==> src/rtl/nco_sweep_ctrl.sv <==
`default_nettype none
// ============================================================================
// Module   : nco_sweep_ctrl
// Purpose  : Linear frequency-sweep sequencer for an NCO. Steps the tuning
//            word from a start value by a fixed increment, holding each word
//            for a programmed dwell, and strobes o_ftw_load on every new word.
// Options  : NCO_SWEEP_BIDIR_EN - adds i_bidir; the sweep then runs back
//            down to the start word after reaching the top.
// Revision : 1.0 - initial release
// ============================================================================
module nco_sweep_ctrl #(
  parameter int FTW_W   = 24,
  parameter int CNT_W   = 12,
  parameter int DWELL_W = 16
) (
  input  logic               clk,
  input  logic               rst_n,
  input  logic               i_start,
  input  logic               i_abort,
  input  logic [FTW_W-1:0]   i_ftw_start,
  input  logic [FTW_W-1:0]   i_ftw_step,
  input  logic [CNT_W-1:0]   i_step_count,
  input  logic [DWELL_W-1:0] i_dwell,
`ifdef NCO_SWEEP_BIDIR_EN
  input  logic               i_bidir,
`endif
  output logic [FTW_W-1:0]   o_ftw_out,
  output logic               o_ftw_load,
  output logic               o_busy,
  output logic               o_done
);

  localparam logic [1:0] c_S_IDLE   = 2'd0;
  localparam logic [1:0] c_S_RUN    = 2'd1;
  localparam logic [1:0] c_S_DONE   = 2'd2;
`ifdef NCO_SWEEP_BIDIR_EN
  localparam logic [1:0] c_S_RUN_DN = 2'd3;
`endif

  localparam logic [CNT_W-1:0]   c_CNT_ONE   = CNT_W'(1);
  localparam logic [DWELL_W-1:0] c_DWELL_ONE = DWELL_W'(1);

  logic [1:0]         r_state;
  logic [FTW_W-1:0]   r_ftw;
  logic [FTW_W-1:0]   r_step;
  logic [CNT_W-1:0]   r_count;
  logic [DWELL_W-1:0] r_dwell;
  logic [DWELL_W-1:0] r_dwell_ctr;
  logic [CNT_W-1:0]   r_steps_left;
  logic               r_load;
  logic               r_busy;
  logic               r_done;
`ifdef NCO_SWEEP_BIDIR_EN
  logic               r_bidir;
`endif

  // Sweep sequencer: state, counters and registered outputs in one place so
  // every output is a flop and changes only on a clock edge.
  always_ff @(posedge clk or negedge rst_n) begin
    if (!rst_n) begin
      r_state      <= c_S_IDLE;
      r_ftw        <= '0;
      r_step       <= '0;
      r_count      <= '0;
      r_dwell      <= '0;
      r_dwell_ctr  <= '0;
      r_steps_left <= '0;
      r_load       <= 1'b0;
      r_busy       <= 1'b0;
      r_done       <= 1'b0;
`ifdef NCO_SWEEP_BIDIR_EN
      r_bidir      <= 1'b0;
`endif
    end else begin
      // Strobes default low; they are raised only on the edge that needs them.
      r_load <= 1'b0;
      r_done <= 1'b0;
      case (r_state)
        c_S_IDLE: begin
          // Abort outranks start so a held abort keeps the block parked.
          if (i_start && !i_abort) begin
            r_step       <= i_ftw_step;
            r_count      <= i_step_count;
            r_dwell      <= i_dwell;
            r_ftw        <= i_ftw_start;
            r_load       <= 1'b1;
            r_dwell_ctr  <= i_dwell;
            r_steps_left <= i_step_count;
            r_busy       <= 1'b1;
            r_state      <= c_S_RUN;
`ifdef NCO_SWEEP_BIDIR_EN
            r_bidir      <= i_bidir;
`endif
          end
        end

        c_S_RUN: begin
          if (i_abort) begin
            r_busy  <= 1'b0;
            r_state <= c_S_IDLE;
          end else if (r_dwell_ctr != '0) begin
            r_dwell_ctr <= r_dwell_ctr - c_DWELL_ONE;
          end else if (r_steps_left != '0) begin
            r_ftw        <= r_ftw + r_step;
            r_load       <= 1'b1;
            r_steps_left <= r_steps_left - c_CNT_ONE;
            r_dwell_ctr  <= r_dwell;
          end else begin
`ifdef NCO_SWEEP_BIDIR_EN
            // Turn around at the top: the first down word is issued on the
            // same edge, so one of the step_count down steps is used here.
            if (r_bidir && (r_count != '0)) begin
              r_ftw        <= r_ftw - r_step;
              r_load       <= 1'b1;
              r_steps_left <= r_count - c_CNT_ONE;
              r_dwell_ctr  <= r_dwell;
              r_state      <= c_S_RUN_DN;
            end else begin
              r_busy  <= 1'b0;
              r_done  <= 1'b1;
              r_state <= c_S_DONE;
            end
`else
            r_busy  <= 1'b0;
            r_done  <= 1'b1;
            r_state <= c_S_DONE;
`endif
          end
        end

`ifdef NCO_SWEEP_BIDIR_EN
        c_S_RUN_DN: begin
          if (i_abort) begin
            r_busy  <= 1'b0;
            r_state <= c_S_IDLE;
          end else if (r_dwell_ctr != '0) begin
            r_dwell_ctr <= r_dwell_ctr - c_DWELL_ONE;
          end else if (r_steps_left != '0) begin
            r_ftw        <= r_ftw - r_step;
            r_load       <= 1'b1;
            r_steps_left <= r_steps_left - c_CNT_ONE;
            r_dwell_ctr  <= r_dwell;
          end else begin
            r_busy  <= 1'b0;
            r_done  <= 1'b1;
            r_state <= c_S_DONE;
          end
        end
`endif

        c_S_DONE: begin
          r_state <= c_S_IDLE;
        end

        default: begin
          r_busy  <= 1'b0;
          r_state <= c_S_IDLE;
        end
      endcase
    end
  end

  assign o_ftw_out  = r_ftw;
  assign o_ftw_load = r_load;
  assign o_busy     = r_busy;
  assign o_done     = r_done;

endmodule
`default_nettype wire

==> config.mk <==
export PLATFORM = ihp-sg13g2
export DESIGN_NAME = nco_sweep_ctrl
export DESIGN_NICKNAME = d
export VERILOG_FILES = /design/src/rtl/nco_sweep_ctrl.sv
export SDC_FILE = /design/constraint.sdc
export NUM_CORES = 1
export LEC_CHECK = 0
export ABC_CLOCK_PERIOD_IN_PS = 1900
export BUFFER_PORTS_ARGS = -buffer_cell sg13g2_buf_4
export CAP_MARGIN = 20
export CORE_ASPECT_RATIO = 1.4
export CORE_UTILIZATION = 52
export DETAILED_ROUTE_END_ITERATION = 10
export HOLD_SLACK_MARGIN = 0.12
export PLACE_DENSITY_LB_ADDON = 0.05
export SKIP_LAST_GASP = 1
export SYNTH_ARGS = -nofsm -noshare
export SYNTH_HDL_FRONTEND = slang
export SYNTH_SLANG_ARGS = --single-unit
==> constraint.sdc <==
create_clock -name clk -period 1.9 [get_ports clk]
set_input_delay 0.095 -clock clk [delete_from_list [all_inputs] [get_ports clk]]
set_output_delay 0.095 -clock clk [all_outputs]
set_load 0.05 [all_outputs]
; ---- After elaboration in Yosys (flattened, before gate mapping)
; Cells that the tools add are included.
[op_classes]
n_bitwise = 1
n_eq_ne = 9
mux = 34
add_sub_neg = 3
n_reduce_logical = 11
[op_table]
columns = operator, count
row1 = $mux 24, 4
row2 = $mux 16, 4
row3 = $mux 12, 4
row4 = $pmux 24 s2, 1
row5 = $pmux 16 s2, 1
row6 = $add 24x24->24, 1
row7 = $pmux 12 s2, 1
row8 = $reduce_bool 16->1, 1
row9 = $sub 16x1->16 const B, 1
row10 = $mux 1, 12
row11 = $reduce_bool 12->1, 1
row12 = $sub 12x1->12 const B, 1
row13 = $ne 3x3->1 const B, 3
row14 = $mux 2, 4
row15 = $ne 2x2->1 const B, 4
row16 = $reduce_and 4->1, 2
row17 = $reduce_and 5->1, 1
row18 = $pmux 2 s2, 1
row19 = $pmux 1 s3, 1
row20 = $reduce_and 3->1, 1
row21 = $eq 2x1->1 const B, 1
row22 = $eq 2x2->1 const B, 1
row23 = $logic_not 2->1, 1
row24 = $pmux 1 s2, 1
row25 = other kinds (5), 5
[word_totals]
inputBits = 80
ff_bits = 97
output_inout_bits = 27
wordCells = 67

; ---- Logic depth before layout (Yosys ltp)
; Gate-level depths: netlist of run 1.
[logic_depth]
depth_word = 5
mapped_depth = 14
depth_no_buf = 12

; ---- Least setup slack after synthesis of run 1
; OpenSTA, ideal clock, no wires.
[synth_timing]
kind = reg2reg
start = register r_ftw[10] (netlist: o_ftw_out[10])
end = register r_ftw[23] (netlist: o_ftw_out[23])
t_arrival_ns = 1.812
required_ns = 1.761
slack_ns = -0.050
path_stages_with_launch = 13
setup_time_ns = 0.139
path_buffers = 1
period_less_slack_ns = 1.950
path_cell_list = dfrbpq_1 -> buf_2 -> xnor2_1 -> nor3_1 -> a221oi_1 -> nand2_1 -> a221oi_1 -> a21oi_1 -> nor3_2 -> o21ai_1 -> and4_1 -> or4_1 -> nor4_1
[synth_between]
elab_chain_cells = 5
[synth_lines]
columns = element, line
row1 = "start, declared", 44  ; logic [FTW_W-1:0] r_ftw;
row2 = "start signal, assigned", 85  ; r_ftw <= i_ftw_start;
row3 = "start signal, assigned", 104  ; r_ftw <= r_ftw + r_step;
row4 = $add 24x24->24, 104
row5 = $mux 24, 103  ; end else if (r_steps_left != '0) begin
row6 = $mux 24, 101  ; end else if (r_dwell_ctr != '0) begin
row7 = $mux 24, 98  ; if (i_abort) begin
row8 = $pmux 24 s2, 78  ; case (r_state)
; Every way passes these cells. The select of a mux whose other input is x is not followed.
; A chain may end at the register's enable or synchronous reset.

; ---- Final worst setup path of run 1
[layout_timing]
start = register r_ftw[1] (netlist: o_ftw_out[1])
end = register r_ftw[23] (netlist: o_ftw_out[23])
; Same word-level chain as after synthesis.

==> results of run 1 <==
metrics by stage:
stage	hold slack (ns)	area [µm²]	total power, µW	utilization [%]	std cells
floorplan	0.154	10400	5790	-	672
global placement	0.246	12500	6700	64.8	845
detailed placement	0.247	12500	6810	64.8	845
CTS	0.178	14700	8920	75.8	959
global route	0.182	15100	9600	77.9	988
finish	0.217	15100	9160	77.9	988
power by group through the flow:
| stage | registers (µW) | logic, µW | clock network [µW] |
|---|---|---|---|
| 2_1_floorplan | 4260 | 1530 | 0 |
| 3_3_place_gp | 3950 | 2750 | 0 |
| 3_5_place_dp | 3980 | 2830 | 0 |
| 4_1_cts | 3950 | 2990 | 1970 |
| 5_1_grt | 4040 | 3510 | 2060 |
| 6_report | 3980 | 3240 | 1940 |
cell type report:
type | instances | area [µm²] | area share, %
Multi-Input combinational cell | 498 | 5170 | 34.3
Sequential cell | 97 | 4770 | 31.7
Timing Repair Buffer | 336 | 4150 | 27.6
Clock buffer | 17 | 749 | 4.97
Inverter | 25 | 142 | 0.939
Clock inverter | 15 | 81.6 | 0.542
Yosys cell counts, drive strengths merged:
library cell	count	area [µm²]
a21o	5	63.5
a21oi	45	408
a221oi	8	116
a22oi	26	282
and2	17	154
and3	1	12.7
and4	4	58.1
buf	52	405
dfrbpq	97	4750
inv	25	142
mux2	42	762
nand2	24	181
nand2b	16	145
nand3	25	227
nand4	9	98.0
nor2	80	584
nor2b	5	45.4
nor3	23	216
nor4	4	54.4
o21ai	116	1050
or2	14	127
or3	2	25.4
or4	7	102
xnor2	17	247
xor2	8	116
routing by layer:
| layer | vias to the layer above | part of all wire [%] | track usage [%] |
|---|---|---|---|
| Metal2 | 2757 | 57 | 29.9 |
| Metal1 | 3059 | - | - |
| Metal5 | - | 0.040 | 0 |
| Metal4 | 2 | 5.9 | 0.328 |
| Metal3 | 256 | 37 | 13.9 |
kinds of logic (layout without fill, tap and decap cells):
| logic type | after synthesis | after routing | synth area share, % |
|---|---|---|---|
| DFF | 97 | 97 | 45.8 |
| buffers and inverters | 77 | 393 | 5.26 |
| and+or+nand+nor | 231 | 231 | 19.6 |
| AOI/OAI and AO/OA | 200 | 200 | 18.5 |
| xor gates and xnor gates | 25 | 25 | 3.50 |
| muxes | 42 | 42 | 7.34 |
registers in the layout, summed over array words and instances, names as in the netlist:
| name | count |
|---|---|
| o_done | 1 |
| r_state | 2 |
| r_step | 24 |
| r_dwell_ctr | 16 |
| o_busy | 1 |
| r_dwell | 16 |
| o_ftw_load | 1 |
| r_steps_left | 12 |
| o_ftw_out | 24 |
worst max-delay path by stage:
stage,cells past startpoint,endpoint
floorplan,11,o_ftw_out[23]
global placement,11,o_ftw_out[21]
detailed placement,11,o_ftw_out[23]
CTS,13,o_ftw_out[23]
global route,11,o_ftw_out[23]
finish,13,o_ftw_out[23]
critical path: cells and delay by family, from the launching register on:
family	cells	cell delay [ns]
compound gates	6	0.74
buf+inv	2	0.23
flops	1	0.20
simple gates	5	0.67
repair_timing:
| item | in CTS | in global routing |
|---|---|---|
| setup endpoints to repair | 6 | 21 |
| hold buffers | 78 | 0 |
| setup buffers | 4 | 29 |
| endpoints found under the hold margin | 95 | 0 |
| gates resized for setup | 2 | 28 |
| pin swaps | 5 | 33 |
==> impl_metrics.csv, run 1 <==
group,metric,value,unit
yosys,seq_area_frac_synth,45.8,%
power_and_ir_drop,seqPwrFrac,43.5,%
finish,fillCellCount,756,
run_status,violations,"fanout limit, setup timing",
yosys,yosys_register_bits,97,
yosys,yosysUniqueCellTypes,32,
timing,fin_setup_tns,-0.103,ns
setup_path,path_cells,"nand2_1 > a21oi_2 > a221oi_1 > buf_2 > o21ai_1 > buf_2 > a221oi_1 > a21oi_2 > nor3_2 > o21ai_1 > and4_1 > or4_1 > nor4_2",
yosys,ys_warn_count,1,
timing,min_period,1.97,ns
timing,worst_slew_pin_slew,0.278,ns
die,std_cell_rows,43,
power_and_ir_drop,power.density,608,nW/µm²
min_path,worstHoldPathCells,4,
timing,fanout_violations,1,
power_and_ir_drop,pwr-share-comb,35.4,%
min_path,min_from,"i_ftw_start[23]",
grt,grt_max_degree,17,
setup_path,rrSetupSlack,-0.07,ns
grt,grtUsageTotal,10.6,%
route,drtIter0Drc,439,
min_path,worstHoldEndpoint,"o_ftw_out[23]",
timing,skew,0.0152,ns
clock_network,numCtsBuffers,17,
die,dieArea,31200,µm²
placement,io_buffer_count,106,
finish,layout_common_cells,"buf_1, o21ai_1, buf_4",
min_path,hold_class,"in -> reg",
timing,maxSlewViolCount,0,
die,die_h,202,µm
timing,setup_viol,3,
setup_path,crit_start,"o_ftw_out[1]",
timing,relSlewSlack,88.9,%
finish,layout_commonest_cell,"buf_1",
setup_path,reg2reg_depth,13,
clock_network,clockBufferDepth,2,
power_and_ir_drop,p_switching,2850,µW
power_and_ir_drop,leakagePower,0.418,µW
route,postRouteAntennaNets,0,
finish,diodes,0,
timing,final-hold-violation-count,0,
setup_path,worst_r2r_startpoint,"o_ftw_out[1]",
grt,grt_pass1_vias,5817,
route,totalWireLength,24900,µm
clock_network,cts.sinks,97,
route,wl_per_cell,25.2,µm
setup_path,cp.arrival,2.13,ns
route,drc_errors,0,
finish,fin_nets,1055,
route,num_vias,6074,
finish,drive_gt1_share,18.1,%
yosys,netlist_instances,672,
placement,gp_congestion,0.508,
route,wl_metal3,9100,µm
power_and_ir_drop,clock_power_share,21.2,%
timing,period_share,104,%
route,wl_metal2,14300,µm
placement,place_ws,-0.0930,ns
die,n_tap_cell,0,
clock_network,htreeDepth,4,
setup_path,crit_slowest_cell,"a221oi_1",
job,cap_violations,0,
die,coreArea,19300,µm²
timing,rsz0062_at_grt,"yes",
setup_path,start_kind,"flop",
route,routed_via_density,6.15,
route,first_pass_iters,6,
yosys,syn_area,10400,µm²
grt,antenna_found_initial,0,
power_and_ir_drop,p_int,6300,µW
route,routed-wl-metal4,1470,µm
timing,worst_slack,-0.0704,ns
placement,dp_hpwl,18300,µm
yosys,avgSynthCellArea,15.4,µm²
power_and_ir_drop,peakVddDrop,0.0131,V
finish,area_growth_syn_to_layout,45.2,%
setup_path,slowest_delay,0.24,ns
setup_path,rr_endpoint,"o_ftw_out[23]",
setup_path,critPathRequiredTime,2.06,ns
grt,grt_pass1_wl,38400,µm
clock_network,cts_root_buffer,"buf_8",
die,start_util,53.6,%
clock_network,cts_tree,"done",
power_and_ir_drop,swShare,31.2,%
setup_path,path_max_fanout,4,
grt,gr-total-overflow,0,
run_status,outcome,"finished with violations",
timing,fmax,508,MHz
clock_network,insertion_delay,0.31,ns
setup_path,crit_path_end_kind,"flop",
die,die_w,154,µm
clock_network,clk_pin_slew_worst_paths,0.03,ns
setup_path,path_class,"reg -> reg",
die,io_pins,107,
yosys,synthesis.nets,752,
(Power assumes the default switching activity.)
==> run 2, diff against run 1 <==
- SETUP_SLACK_MARGIN: default -> 0.02
==> impl_metrics.csv, run 2 (same netlist as run 1, synthesis figures left out) <==
group,metric,value,unit
run_status,outcome,"finished with violations",
run_status,violations,"fanout limit, setup timing",
die,n_tap_cell,0,
route,wl_per_cell,25.0,µm
die,start_util,53.6,%
die,die_w,154,µm
timing,rsz0062_at_grt,"yes",
setup_path,path_max_fanout,5,
timing,fanout_violations,1,
power_and_ir_drop,power.density,603,nW/µm²
placement,io_buffer_count,106,
placement,gp_congestion,0.510,
clock_network,clk_pin_slew_worst_paths,0.03,ns
setup_path,cpLargestDelayFamily,"compound AO/OA/AOI/OAI gates",
timing,whs,0.190,ns
power_and_ir_drop,peakVddDrop,0.0108,V
finish,fin_util,78.1,%
route,drc_errors,0,
clock_network,cts_root_buffer,"buf_8",
route,totalWireLength,24400,µm
die,dieArea,31200,µm²
power_and_ir_drop,p_int,6300,µW
setup_path,crit_slowest_cell,"or4_1",
timing,period_share,103,%
power_and_ir_drop,seqPwrFrac,43.9,%
timing,final-hold-violation-count,0,
clock_network,cts_tree,"done",
grt,grt_pass1_wl,37300,µm
timing,fmax,512,MHz
job,cap_violations,0,
clock_network,numCtsBuffers,17,
timing,maxSlewViolCount,0,
setup_path,critPathRequiredTime,2.07,ns
die,die_h,202,µm
clock_network,clockBufferDepth,2,
timing,skew,0.00947,ns
finish,area_growth_syn_to_layout,45.6,%
finish,layoutNonFillerInstCount,974,
finish,drive_gt1_share,19.6,%
route,drtIter0Drc,428,
placement,dp_cells,842,
die,coreArea,19300,µm²
setup_path,path_cells,"buf_1 > nor2_1 > or4_1 > o21ai_1 > buf_1 > buf_8 > a21oi_2 > o21ai_1 > o21ai_1 > buf_1 > xnor2_1 > o21ai_1 > nand2_1 > o21ai_1",
setup_path,path_class,"reg -> reg",
timing,min_period,1.95,ns
min_path,hold_class,"in -> reg",
timing,worst_slew_pin_slew,0.275,ns
power_and_ir_drop,p_switching,2810,µW
clock_network,cts.sinks,97,
finish,diodes,0,
route,postRouteAntennaNets,0,
grt,grtUsageTotal,10.2,%
grt,grt_pass1_vias,5756,
setup_path,cp.buffers_inverters,4,
finish,layout_common_cells,"o21ai_1, buf_4, buf_1",
clock_network,insertion_delay,0.30,ns
timing,setup_viol,3,
setup_path,slowest_delay,0.21,ns
finish,fin_area,15100,µm²
setup_path,cp.arrival,2.12,ns
setup_path,path_common_cell,"o21ai_1",
finish,multi_input_area,5170,µm²
timing,worst_slack,-0.0548,ns
power_and_ir_drop,clock_power_share,21.1,%
die,io_pins,107,
route,num_vias,5982,
setup_path,start_kind,"flop",
finish,fin_nets,1041,
timing,relSlewSlack,89.0,%
die,std_cell_rows,43,
grt,grt_max_degree,17,
route,routed_via_density,6.14,
placement,dp_hpwl,18100,µm
power_and_ir_drop,swShare,30.8,%
clock_network,htreeDepth,4,
grt,antenna_found_initial,0,
route,first_pass_iters,4,
grt,gr-total-overflow,0,
finish,seq_area,4770,µm²
placement,placedInstanceArea,12500,µm²
finish,fillCellCount,780,
power_and_ir_drop,pwr-share-comb,35.0,%
power_and_ir_drop,leakagePower,0.411,µW
setup_path,crit_path_end_kind,"flop",
power_and_ir_drop,total_power,9120,µW
finish,layout_commonest_cell,"o21ai_1",
-- run 2: final cells by class --
class | count | share of cell area [%]
Clock inverter | 15 | 0.540
Timing Repair Buffer | 322 | 27.8
Inverter | 25 | 0.937
Sequential cell | 97 | 31.6
Multi-Input combinational cell | 498 | 34.2
Clock buffer | 17 | 4.96
-- run 2: stage by stage --
step | setup slack, ns | TNS, ns
final | -0.0548 | -0.108
after CTS | 0.0204 | 0
after global routing | -0.138 | -1.47
after floorplan | 0.0341 | 0
after global placement | -0.0385 | -0.0587
after detailed placement | -0.0771 | -0.122
-- run 2: worst reg2reg max path, delay by kind of cell (launching register included) --
kind / cells / stage delay, ns
compound gates: 6 / 0.77
flops: 1 / 0.20
buf+inv: 4 / 0.40
xor+xnor: 1 / 0.11
simple gates: 3 / 0.34
-- run 2: layer usage --
metal	global-route usage, %	vias up	wire [µm]
Metal1	-	3038	-
Metal2	28.7	2742	13900
Metal3	13.5	200	9080
Metal4	0.356	2	1320
Metal5	0	-	6
-- run 2: what timing repair did --
item | in CTS | in global routing
pin swaps | 6 | 46
hold buffers | 77 | 0
resized for setup | 6 | 42
setup endpoints to repair | 4 | 38
setup buffers | 3 | 20
endpoints found under the hold margin | 95 | 0
-- run 2: final timing paths --
path	endpoint	slack [ns]	depth (start not counted)	from
setup / recovery	o_ftw_out[11]	-0.05	14	o_ftw_out[5]
hold reg to reg	r_steps_left[9]	0.30	2	r_steps_left[9]
hold / removal	o_ftw_out[23]	0.19	4	i_ftw_start[23]
setup reg to reg	o_ftw_out[11]	-0.05	14	o_ftw_out[5]
min in group asynchronous	r_dwell_ctr[5]	0.38	2	rst_n
max in group asynchronous	r_dwell[10]	0.89	5	rst_n
-- run 2: power by group through the flow --
stage	clock network (µW)	logic, µW	registers, µW
finish	1920	3190	4000
global route	2030	3450	4060
CTS	1950	2960	3990
detailed placement	0	2790	4010
global placement	0	2710	3980
floorplan	0	1530	4270
==> run 3, diff against run 2 <==
- CORE_MARGIN: default -> 20
==> impl_metrics.csv, run 3 (same netlist as run 1, synthesis figures left out) <==
group,metric,value,unit
finish,fin_nets,1040,
setup_path,crit_path_end_kind,"flop",
grt,grt_max_degree,17,
power_and_ir_drop,power.density,613,nW/µm²
setup_path,start_kind,"flop",
setup_path,path_cells,"nand2_2 > a21oi_2 > a221oi_1 > buf_2 > o21ai_1 > a221oi_1 > buf_2 > a21oi_2 > buf_1 > o21ai_1 > a221oi_1 > buf_1 > a21oi_2 > mux2_1 > nand4_1",
finish,fin_area,14800,µm²
die,die_w,159,µm
setup_path,rr_endpoint,"o_ftw_out[21]",
job,cap_violations,0,
timing,rsz0062_at_grt,"yes",
grt,grt_pass1_wl,38200,µm
timing,fanout_violations,1,
placement,io_buffer_count,106,
timing,worst_slew_pin_slew,0.335,ns
setup_path,critPathRequiredTime,2.07,ns
clock_network,cts.sinks,97,
timing,whs,0.166,ns
die,n_tap_cell,0,
finish,diodes,0,
timing,final-hold-violation-count,0,
placement,dp_hpwl,17800,µm
grt,gr-total-overflow,0,
clock_network,numCtsBuffers,17,
route,wl_per_cell,25.0,µm
power_and_ir_drop,leakagePower,0.419,µW
die,io_pins,107,
grt,metal2_usage,27.9,%
power_and_ir_drop,total_power,9110,µW
finish,area_growth_syn_to_layout,43.1,%
setup_path,path_max_fanout,3,
timing,skew,0.0124,ns
finish,layoutNonFillerInstCount,973,
clock_network,clockBufferDepth,2,
run_status,violations,"fanout limit, setup timing",
die,coreArea,19300,µm²
timing,min_period,1.98,ns
setup_path,slowest_delay,0.21,ns
clock_network,cts_root_buffer,"buf_8",
setup_path,cp.arrival,2.15,ns
timing,maxSlewViolCount,0,
grt,grtUsageTotal,10.0,%
setup_path,rrSetupSlack,-0.08,ns
placement,gp_congestion,0.543,
route,drc_errors,0,
placement,dp_cells,839,
timing,period_share,104,%
setup_path,worst_r2r_startpoint,"r_step[1]",
grt,grt.metal3_usage,13.7,%
grt,antenna_found_initial,0,
clock_network,cts_tree,"done",
placement,placedInstanceArea,12500,µm²
setup_path,crit_slowest_cell,"dfrbpq_2",
finish,layout_common_cells,"o21ai_1, buf_1, buf_4",
clock_network,htreeDepth,4,
timing,setup_viol,3,
route,num_vias,5977,
min_path,hold_class,"in -> async",
route,drtIter0Drc,475,
route,routed_via_density,6.14,
die,start_util,53.6,%
clock_network,clk_pin_slew_worst_paths,0.03,ns
route,first_pass_iters,4,
finish,drive_gt1_share,19.0,%
clock_network,insertion_delay,0.31,ns
grt,grt_pass1_vias,5874,
die,std_cell_rows,43,
power_and_ir_drop,peakVddDrop,0.0122,V
route,totalWireLength,24300,µm
grt,grt_busiest_layer,"Metal2",
run_status,outcome,"finished with violations",
timing,relSlewSlack,86.7,%
setup_path,reg2reg_depth,15,
die,dieArea,33000,µm²
setup_path,path_class,"reg -> reg",
timing,worst_slack,-0.0812,ns
timing,fmax,505,MHz
die,die_h,207,µm
route,postRouteAntennaNets,0,
grt,use_metal4,0.422,%
run 3: cell count changes in the layout (fill, tap and decap cells not counted), moves of 2 or more:
cell / previous run / this run
dfrbpq_1: 85 / 81
buf_4: 114 / 109
a21oi_1: 38 / 40
dfrbpq_2: 12 / 16
buf_1: 104 / 116
a21oi_2: 7 / 5
buf_2: 12 / 15
buf_16: 19 / 16
buf_8: 13 / 6
run 3: how the worst max path moves through the flow:
stage / from / slack [ns] / endpoint
after floorplan: o_ftw_out[3] / 0.03 / o_ftw_out[21]
after global placement: o_ftw_out[2] / -0.02 / o_ftw_out[23]
after detailed placement: o_ftw_out[2] / -0.15 / o_ftw_out[23]
after CTS: r_step[11] / 0.02 / o_ftw_out[23]
after global routing: r_step[1] / -0.17 / o_ftw_out[21]
final: r_step[1] / -0.08 / o_ftw_out[21]
run 3: critical path: cells and delay by family (launching register included):
| kind | cells | cell delay [ns] |
|---|---|---|
| flops | 1 | 0.21 |
| compound gates | 8 | 0.88 |
| buf+inv | 4 | 0.45 |
| simple gates | 2 | 0.17 |
| mux | 1 | 0.15 |
run 3: through the flow:
stage          worst slack, ns  TNS (ns)  util, %
2_1_floorplan           0.0341         0        -
3_3_place_gp           -0.0150   -0.0203     64.4
3_5_place_dp            -0.148    -0.218     64.4
4_1_cts                 0.0204         0     76.0
5_1_grt                 -0.175    -0.832     76.7
6_report               -0.0812    -0.176     76.7
run 3: metal layers:
| layer | vias up | wire [µm] | part of all wire, % |
|---|---|---|---|
| Metal1 | 3039 | - | - |
| Metal2 | 2733 | 13600 | 56 |
| Metal3 | 203 | 9630 | 40 |
| Metal4 | 2 | 1070 | 4.4 |
| Metal5 | - | 11 | 0.045 |
run 3: what timing repair did:
| action | in CTS | in global routing |
|---|---|---|
| resized for setup | 13 | 17 |
| hold endpoints to repair | 94 | 0 |
| setup endpoints to repair | 4 | 35 |
| hold buffers | 76 | 0 |
| pin swaps | 9 | 30 |
| setup buffers | 18 | 12 |
run 3: final cells by class:
cell class | count | area, µm²
multi-input combinational | 498 | 5170
fill | 798 | 4500
timing repair buffer | 321 | 3920
sequential | 97 | 4780
inverter | 25 | 142
clock buffer | 17 | 749
clock inverter | 15 | 81.6
run 3: report_power, final:
group / internal, µW / switching, µW
combinational: 1400 / 1770
clock: 1280 / 650
sequential: 3590 / 411
total: 6270 / 2830
